[src/rtl/mem_arbiter_if.sv]
// Request, grant and RAM-side signals for the two-port memory arbiter.
// The arbiter uses the slave modport; requesters and RAM use the master modport.
interface mem_arbiter_if #(
    parameter int DW = 16,
    parameter int AW = 16
);
    logic          cpu_req;
    logic          cpu_we;
    logic [AW-1:0] cpu_addr;
    logic [DW-1:0] cpu_wdata;
    logic          cpu_gnt;
    logic          cpu_rvalid;

    logic          ldr_req;
    logic          ldr_we;
    logic [AW-1:0] ldr_addr;
    logic [DW-1:0] ldr_wdata;
    logic          ldr_gnt;
    logic          ldr_rvalid;

    logic [DW-1:0] rdata;
    logic          busy;

    logic          mem_en;
    logic          mem_we;
    logic [AW-1:0] mem_addr;
    logic [DW-1:0] mem_wdata;
    logic [DW-1:0] mem_rdata;

    modport slave (
        input  cpu_req, cpu_we, cpu_addr, cpu_wdata,
        input  ldr_req, ldr_we, ldr_addr, ldr_wdata,
        input  mem_rdata,
        output cpu_gnt, cpu_rvalid, ldr_gnt, ldr_rvalid,
        output rdata, busy,
        output mem_en, mem_we, mem_addr, mem_wdata
    );

    modport master (
        output cpu_req, cpu_we, cpu_addr, cpu_wdata,
        output ldr_req, ldr_we, ldr_addr, ldr_wdata,
        output mem_rdata,
        input  cpu_gnt, cpu_rvalid, ldr_gnt, ldr_rvalid,
        input  rdata, busy,
        input  mem_en, mem_we, mem_addr, mem_wdata
    );
endinterface

[src/rtl/mem_arbiter.sv]
// Round-robin arbiter sharing one single-port RAM between CPU (port 0) and loader (port 1).
// gnt one cycle after req is sampled in IDLE, read rvalid three cycles after; req is ignored while busy.
module mem_arbiter #(
    parameter int DW = 16,
    parameter int AW = 16
) (
    input  logic         i_clk,
    input  logic         i_rst,
    mem_arbiter_if.slave bus
);
    localparam logic [1:0] S_IDLE   = 2'd0;
    localparam logic [1:0] S_ACCESS = 2'd1;
    localparam logic [1:0] S_RDATA  = 2'd2;

    logic [1:0]    r_state;
    logic          r_last;
    logic          r_id;
    logic          r_we;
    logic [AW-1:0] r_addr;
    logic [DW-1:0] r_wdata;
    logic [DW-1:0] r_rdata;
    logic          r_cpu_rvalid;
    logic          r_ldr_rvalid;

    logic          w_any;
    logic          w_win;
    logic          w_access;

    assign w_any    = bus.cpu_req | bus.ldr_req;
    // On a tie the port not granted last wins; a lone requester always wins.
    assign w_win    = (bus.cpu_req & bus.ldr_req) ? ~r_last : bus.ldr_req;
    assign w_access = (r_state == S_ACCESS);

    always_ff @(posedge i_clk) begin
        if (i_rst) begin
            r_state      <= S_IDLE;
            r_last       <= 1'b1;
            r_id         <= 1'b0;
            r_we         <= 1'b0;
            r_addr       <= '0;
            r_wdata      <= '0;
            r_rdata      <= '0;
            r_cpu_rvalid <= 1'b0;
            r_ldr_rvalid <= 1'b0;
        end else begin
            r_cpu_rvalid <= 1'b0;
            r_ldr_rvalid <= 1'b0;
            case (r_state)
                S_IDLE: begin
                    if (w_any) begin
                        r_id    <= w_win;
                        r_we    <= w_win ? bus.ldr_we    : bus.cpu_we;
                        r_addr  <= w_win ? bus.ldr_addr  : bus.cpu_addr;
                        r_wdata <= w_win ? bus.ldr_wdata : bus.cpu_wdata;
                        r_state <= S_ACCESS;
                    end
                end
                S_ACCESS: begin
                    r_last  <= r_id;
                    r_state <= r_we ? S_IDLE : S_RDATA;
                end
                S_RDATA: begin
                    r_rdata      <= bus.mem_rdata;
                    r_cpu_rvalid <= ~r_id;
                    r_ldr_rvalid <= r_id;
                    r_state      <= S_IDLE;
                end
                default: r_state <= S_IDLE;
            endcase
        end
    end

    // Strobes derive from the state so a reset mid-access kills them immediately.
    assign bus.cpu_gnt    = w_access & ~r_id;
    assign bus.ldr_gnt    = w_access & r_id;
    assign bus.cpu_rvalid = r_cpu_rvalid;
    assign bus.ldr_rvalid = r_ldr_rvalid;
    assign bus.rdata      = r_rdata;
    assign bus.busy       = (r_state != S_IDLE);
    assign bus.mem_en     = w_access;
    assign bus.mem_we     = w_access & r_we;
    assign bus.mem_addr   = r_addr;
    assign bus.mem_wdata  = r_wdata;
endmodule

[src/flat_wrapper.sv]
// flat-port wrapper written by rule: the top's interface ports become plain ports
module mem_arbiter_flat 
#(
    parameter int DW = 16,
    parameter int AW = 16
)
  (i_clk, i_rst, bus_cpu_req, bus_cpu_we, bus_cpu_addr, bus_cpu_wdata, bus_ldr_req, bus_ldr_we, bus_ldr_addr, bus_ldr_wdata, bus_mem_rdata, bus_cpu_gnt, bus_cpu_rvalid, bus_ldr_gnt, bus_ldr_rvalid, bus_rdata, bus_busy, bus_mem_en, bus_mem_we, bus_mem_addr, bus_mem_wdata);
  mem_arbiter_if #(.DW(DW), .AW(AW)) bus_i ();
  input  logic i_clk;
  input  logic i_rst;
  input wire logic [$bits(bus_i.cpu_req)-1:0] bus_cpu_req;
  input wire logic [$bits(bus_i.cpu_we)-1:0] bus_cpu_we;
  input wire logic [$bits(bus_i.cpu_addr)-1:0] bus_cpu_addr;
  input wire logic [$bits(bus_i.cpu_wdata)-1:0] bus_cpu_wdata;
  input wire logic [$bits(bus_i.ldr_req)-1:0] bus_ldr_req;
  input wire logic [$bits(bus_i.ldr_we)-1:0] bus_ldr_we;
  input wire logic [$bits(bus_i.ldr_addr)-1:0] bus_ldr_addr;
  input wire logic [$bits(bus_i.ldr_wdata)-1:0] bus_ldr_wdata;
  input wire logic [$bits(bus_i.mem_rdata)-1:0] bus_mem_rdata;
  output wire logic [$bits(bus_i.cpu_gnt)-1:0] bus_cpu_gnt;
  output wire logic [$bits(bus_i.cpu_rvalid)-1:0] bus_cpu_rvalid;
  output wire logic [$bits(bus_i.ldr_gnt)-1:0] bus_ldr_gnt;
  output wire logic [$bits(bus_i.ldr_rvalid)-1:0] bus_ldr_rvalid;
  output wire logic [$bits(bus_i.rdata)-1:0] bus_rdata;
  output wire logic [$bits(bus_i.busy)-1:0] bus_busy;
  output wire logic [$bits(bus_i.mem_en)-1:0] bus_mem_en;
  output wire logic [$bits(bus_i.mem_we)-1:0] bus_mem_we;
  output wire logic [$bits(bus_i.mem_addr)-1:0] bus_mem_addr;
  output wire logic [$bits(bus_i.mem_wdata)-1:0] bus_mem_wdata;
  assign bus_i.cpu_req = bus_cpu_req;
  assign bus_i.cpu_we = bus_cpu_we;
  assign bus_i.cpu_addr = bus_cpu_addr;
  assign bus_i.cpu_wdata = bus_cpu_wdata;
  assign bus_i.ldr_req = bus_ldr_req;
  assign bus_i.ldr_we = bus_ldr_we;
  assign bus_i.ldr_addr = bus_ldr_addr;
  assign bus_i.ldr_wdata = bus_ldr_wdata;
  assign bus_i.mem_rdata = bus_mem_rdata;
  assign bus_cpu_gnt = bus_i.cpu_gnt;
  assign bus_cpu_rvalid = bus_i.cpu_rvalid;
  assign bus_ldr_gnt = bus_i.ldr_gnt;
  assign bus_ldr_rvalid = bus_i.ldr_rvalid;
  assign bus_rdata = bus_i.rdata;
  assign bus_busy = bus_i.busy;
  assign bus_mem_en = bus_i.mem_en;
  assign bus_mem_we = bus_i.mem_we;
  assign bus_mem_addr = bus_i.mem_addr;
  assign bus_mem_wdata = bus_i.mem_wdata;
  mem_arbiter #(.DW(DW), .AW(AW)) u_core (.i_clk(i_clk), .i_rst(i_rst), .bus(bus_i));
endmodule
[config.mk]
export PLATFORM = asap7
export DESIGN_NAME = mem_arbiter_flat
export DESIGN_NICKNAME = d
export VERILOG_FILES = /design/src/rtl/mem_arbiter_if.sv /design/src/rtl/mem_arbiter.sv /design/src/flat_wrapper.sv
export SDC_FILE = /design/constraint.sdc
export NUM_CORES = 1
export LEC_CHECK = 0
export BUFFER_PORTS_ARGS = -buffer_cell BUFx2_ASAP7_75t_R
export CAP_MARGIN = 10
export CORE_MARGIN = 1.2
export CORE_UTILIZATION = 40
export CORNER = BC
export DETAILED_ROUTE_END_ITERATION = 7
export GPL_ROUTABILITY_DRIVEN = 0
export PLACE_DENSITY_LB_ADDON = 0.1
export SLEW_MARGIN = 25
export SYNTH_ARGS = -nofsm -noshare
export SYNTH_HDL_FRONTEND = slang
export SYNTH_SLANG_ARGS = --single-unit
[constraint.sdc]
# times in ps, capacitances in fF
create_clock -name i_clk -period 200 [get_ports i_clk]
set_input_delay 30 -clock i_clk [delete_from_list [all_inputs] [get_ports i_clk]]
set_output_delay 30 -clock i_clk [all_outputs]
set_load 1 [all_outputs]
# Word-level counts from Yosys, hierarchy flattened
# Index checks and enable logic that the tools add are counted.
# totals
output_inout_bits	55
ff_bits	55
word_cells	31
# op_classes
n_reduce_logical	4
n_mux	7
bitwise	8
n_eq_ne	3
# ops
op	n
$mux W16	2
$and A1 B1 Y1	4
$mux W2	2
$pmux W2 S2	1
$not A1 Y1	3
$eq A2 B1 Y1 const B	1
$eq A2 B2 Y1 const B	1
$logic_not A2 Y1	1
$mux W1	2
$ne A2 B1 Y1 const B	1
$reduce_and A2 Y1	1
$reduce_bool A2 Y1	1
$reduce_or A2 Y1	1
$or A1 B1 Y1	1

# Longest topological paths before layout
# depth
word_depth	3
ltp_mapped	6

# Worst setup path before layout
# Ideal clock, no wire load.
# synth_timing
path_kind	reg-to-reg
startpoint	register u_core.r_state[0]
endpoint	register u_core.r_rdata[7] (netlist: u_core.bus.rdata[7])
path_buffers	2
t_required_ps	189.9
period_less_slack_ps	152.5
slack_ps	47.5
path_stages_with_launch	6
t_arrival_ps	142.5
path_cell_list	DFFHQNx1 -> INVx1 -> BUFx2 -> BUFx3 -> OR3x1 -> OA211x2
# synth_via
elab_chain_cells	1
# synth_lines
element	line	rtl
start, declared	mem_arbiter.sv:15	logic [1:0] r_state;
start signal, assigned	mem_arbiter.sv:60	r_state <= r_we ? S_IDLE : S_RDATA;
$eq A2 B2 Y1	mem_arbiter.sv:48	case (r_state)
end signal, assigned	mem_arbiter.sv:63	r_rdata <= bus.mem_rdata;
end, declared	mem_arbiter.sv:21	logic [DW-1:0] r_rdata;
# Every way passes these cells.
# A chain may end at the register's enable or synchronous reset.

# Worst setup path after layout
# layout_timing
startpoint	register u_core.r_state[0]
endpoint	output bus_cpu_gnt
# layout_via
elab_chain_cells	2
# layout_lines
element	line	rtl
$eq A2 B1 Y1	mem_arbiter.sv:32	assign w_access = (r_state == S_ACCESS);
$and A1 B1 Y1	mem_arbiter.sv:74	assign bus.cpu_gnt = w_access & ~r_id;
end, declared	flat_wrapper.sv:20	output wire logic [$bits(bus_i.cpu_gnt)-1:0] bus_cpu_gnt;
# Every way passes these cells.

==> metrics.txt <==
wl on M2=between 300 and 400 um; Initial Util=41.48%; share of cells above drive strength 1=approximately 55%; first-pass GRT wire length=between 1 and 1.5 mm; CTS tree=done; Die Ht=12.13 um; Hold Fails Final Rpt=0; Num CTS Buffers=5; max-slew violation count=0; DR WL M4=122 um; final WL=around 900 um; DRC Markers=0; Internal=between 0.7 and 0.8 mW; Netlist cell types=18; io pins=141; Final Skew=between 3 and 4 ps; largest net degree at the start of global routing=35; worst stage delay on the critical path=approximately 44 ps; synthesized area=between 30 and 40 um2; Placement Cell Area=between 40 and 50 um2; hold crit path type=input port to register; Wirelength per Cell=about 1.7 um; worst skew pair latency=approximately 42 ps; CTS clk-pin slew, worst paths=between 30 and 40 ps; Detail Placement HPWL=between 600 and 700 um; slew margin rel.=about two thirds; Final Setup Violations=0; CP startpoint=u_core.r_state[0]; leading area contributor after synthesis=DFFHQNx1; die width=12.13 um; Sw Ratio=around 29%; Comb pwr share=between 30% and 40%; reg2reg path depth=7; Area growth syn-to-layout=32.48%; Max clock buf depth=2; DRT Pass-1 Iters=2; Core Region=just over 90 um2; Synth top cells by count=58 x INVx1, 55 x DFFHQNx1, 49 x OA211x2, 35 x NAND2x1; Post-Syn Area per Cell=0.1195 um2; LEAKAGE=about 31 nW; Final nets=between 500 and 600; largest fanout on the critical path=19; endpoint class of the critical path=output port; Ys Warns=1; R2R setup slack=~15 ps; total global-route track usage=under 10%; post-route ant nets=0; slowest CP cell=DFFHQNx1; Post-Syn Instances=~320; post-synth top area share=~42%; Seq/Total Area, Yosys=42.32%; CTS Root Cell=BUFx2; top cells by area, synth=DFFHQNx1 42%, OA211x2 15%, NAND2x1 8.1%; # rows=35; worst hold margin=about 6.6 ps; count leader, synth=INVx1; status=finished, final reports clean; PwrDens=approximately 20000 nW/um2; Tmin final=~190 ps; routed via count=just over 3000; sequential power share=50.0%; startpoint class of the critical path=register; MaxCap Viol Count=0; ANT cells=0; Arr. time, crit path=around 160 ps; Synth async-reset ratio=0%; Reg-to-Reg End=u_core.bus.mem_addr[6]; critical path required time=between 150 and 200 ps; I/O Buffers=140; Layout fillers=between 500 and 600; top_reg_cell synth=DFFHQNx1; gr ovfl total=0; Max Fclk=around 5.2 GHz; clk sink count=55; WS Path Type=register to output port; DR WL M3=approximately 350 um; CP Cell Sequence=INVx1 > BUFx4f > AND3x1 > BUFx2; Yosys reg bits=55; Via density=5.922; Sw Pwr=approximately 0.29 mW; worst reg2reg startpoint=u_core.r_state[0]; Max IR drop VDD=~0.0053 V; Critical path destination=bus_cpu_gnt; final instance area=around 50 um2; Worst-Margin Slew=103.4 ps; clock group share of total power=19.5%; vias in the first global route=about 3100; drt initial violations=62; CTS H-Tree Depth=2; Net Count, Synth=~400; Tcrit/Tclk final=a little over nine tenths; die area=around 150 um2
## what timing repair did
action,in CTS,in global routing
endpoints found under the setup margin,4,3
hold buffers,1,0
setup buffers,1,1
endpoints found under the hold margin,1,0
resized for setup,1,4
## cells by family after synthesis
group                  after synthesis  synth area share (%)
DFF                                 55                 42.32
and+or+nand+nor                     94                 21.85
AOI/OAI and AO/OA                   87                 24.09
buffers and inverters               81                 11.74
## power by group through the flow
| stage | registers (mW) | clock network, mW | logic, mW |
|---|---|---|---|
| finish | 0.499 | 0.194 | 0.303 |
| CTS | 0.499 | 0.197 | 0.304 |
| floorplan | 0.512 | 0 | 0.210 |
| detailed placement | 0.514 | 0 | 0.301 |
| global route | 0.501 | 0.208 | 0.321 |
| global placement | 0.514 | 0 | 0.301 |
## layout make-up
type | count | area [um2] | share of cell area, %
Timing Repair Buffer | 152 | 11.45 | 22.80
Sequential cell | 55 | 16.04 | 31.95
Inverter | 58 | 2.537 | 5.054
Multi-Input combinational cell | 181 | 17.47 | 34.80
Tap cell | 70 | 2.041 | 4.066
Clock buffer | 8 | 0.6707 | 1.336
## registers in the layout, indices dropped and copies added (netlist names)
signal and flops:
u_core.bus.ldr_rvalid 1, u_core.r_id 1, u_core.r_we 1, u_core.r_state 2, u_core.bus.rdata 16, u_core.bus.cpu_rvalid 1, u_core.bus.mem_addr 16, u_core.r_last 1
u_core.bus.mem_wdata 16
## worst max-delay path, delay by kind of cell (launching register included)
kind / cells / cell delay, ps
and+or+nand+nor: 1 / 24
buffers and inverters: 3 / 51
DFF: 1 / 44
## how the worst min path moves through the flow
stage	start	to	slack [ps]	cells past startpoint
6_report	i_rst	u_core.r_state[0]	7	3
3_3_place_gp	i_rst	u_core.r_state[0]	43	2
4_1_cts	i_rst	u_core.r_state[0]	5	3
2_1_floorplan	i_rst	u_core.r_state[0]	26	1
3_5_place_dp	i_rst	u_core.r_state[0]	42	2
5_1_grt	i_rst	u_core.r_state[0]	4	3
## metal layers
metal	vias to the layer above	GRT usage (%)	share of wire, %
M7	-	0	0
M5	0	4.329	9.3
M3	215	12.01	39
M4	76	4.655	14
M2	1512	15.58	38
M1	1300	-	-
M6	0	0	0
## stage by stage
step / utilization (%) / power (mW) / setup TNS [ps] / instances / setup WS, ps
detailed placement: 53.79 / 0.8153 / 0 / 513 / 23.32
CTS: 54.73 / 1.001 / 0 / 523 / 0.7680
global placement: 53.79 / 0.8149 / 0 / 513 / 24.14
global route: 54.96 / 1.030 / -0.2414 / 524 / -0.2414
finish: 54.96 / 0.9963 / 0 / 524 / 7.479
floorplan: - / 0.7224 / 0 / 317 / 47.45
## cell usage in the layout, fill, tap and decap left out, drive strengths merged
cell,Yosys,final
AO21,35,35
OAI21,1,1
AO32,1,1
OA211,49,49
AND2,34,34
INV,58,58
OR3,17,17
DFFHQN,55,55
BUF,23,160
OA21,1,1
OR2,1,1
AND3,4,4
NAND2,36,36
NOR2,2,2
(Power assumes the default switching activity.)
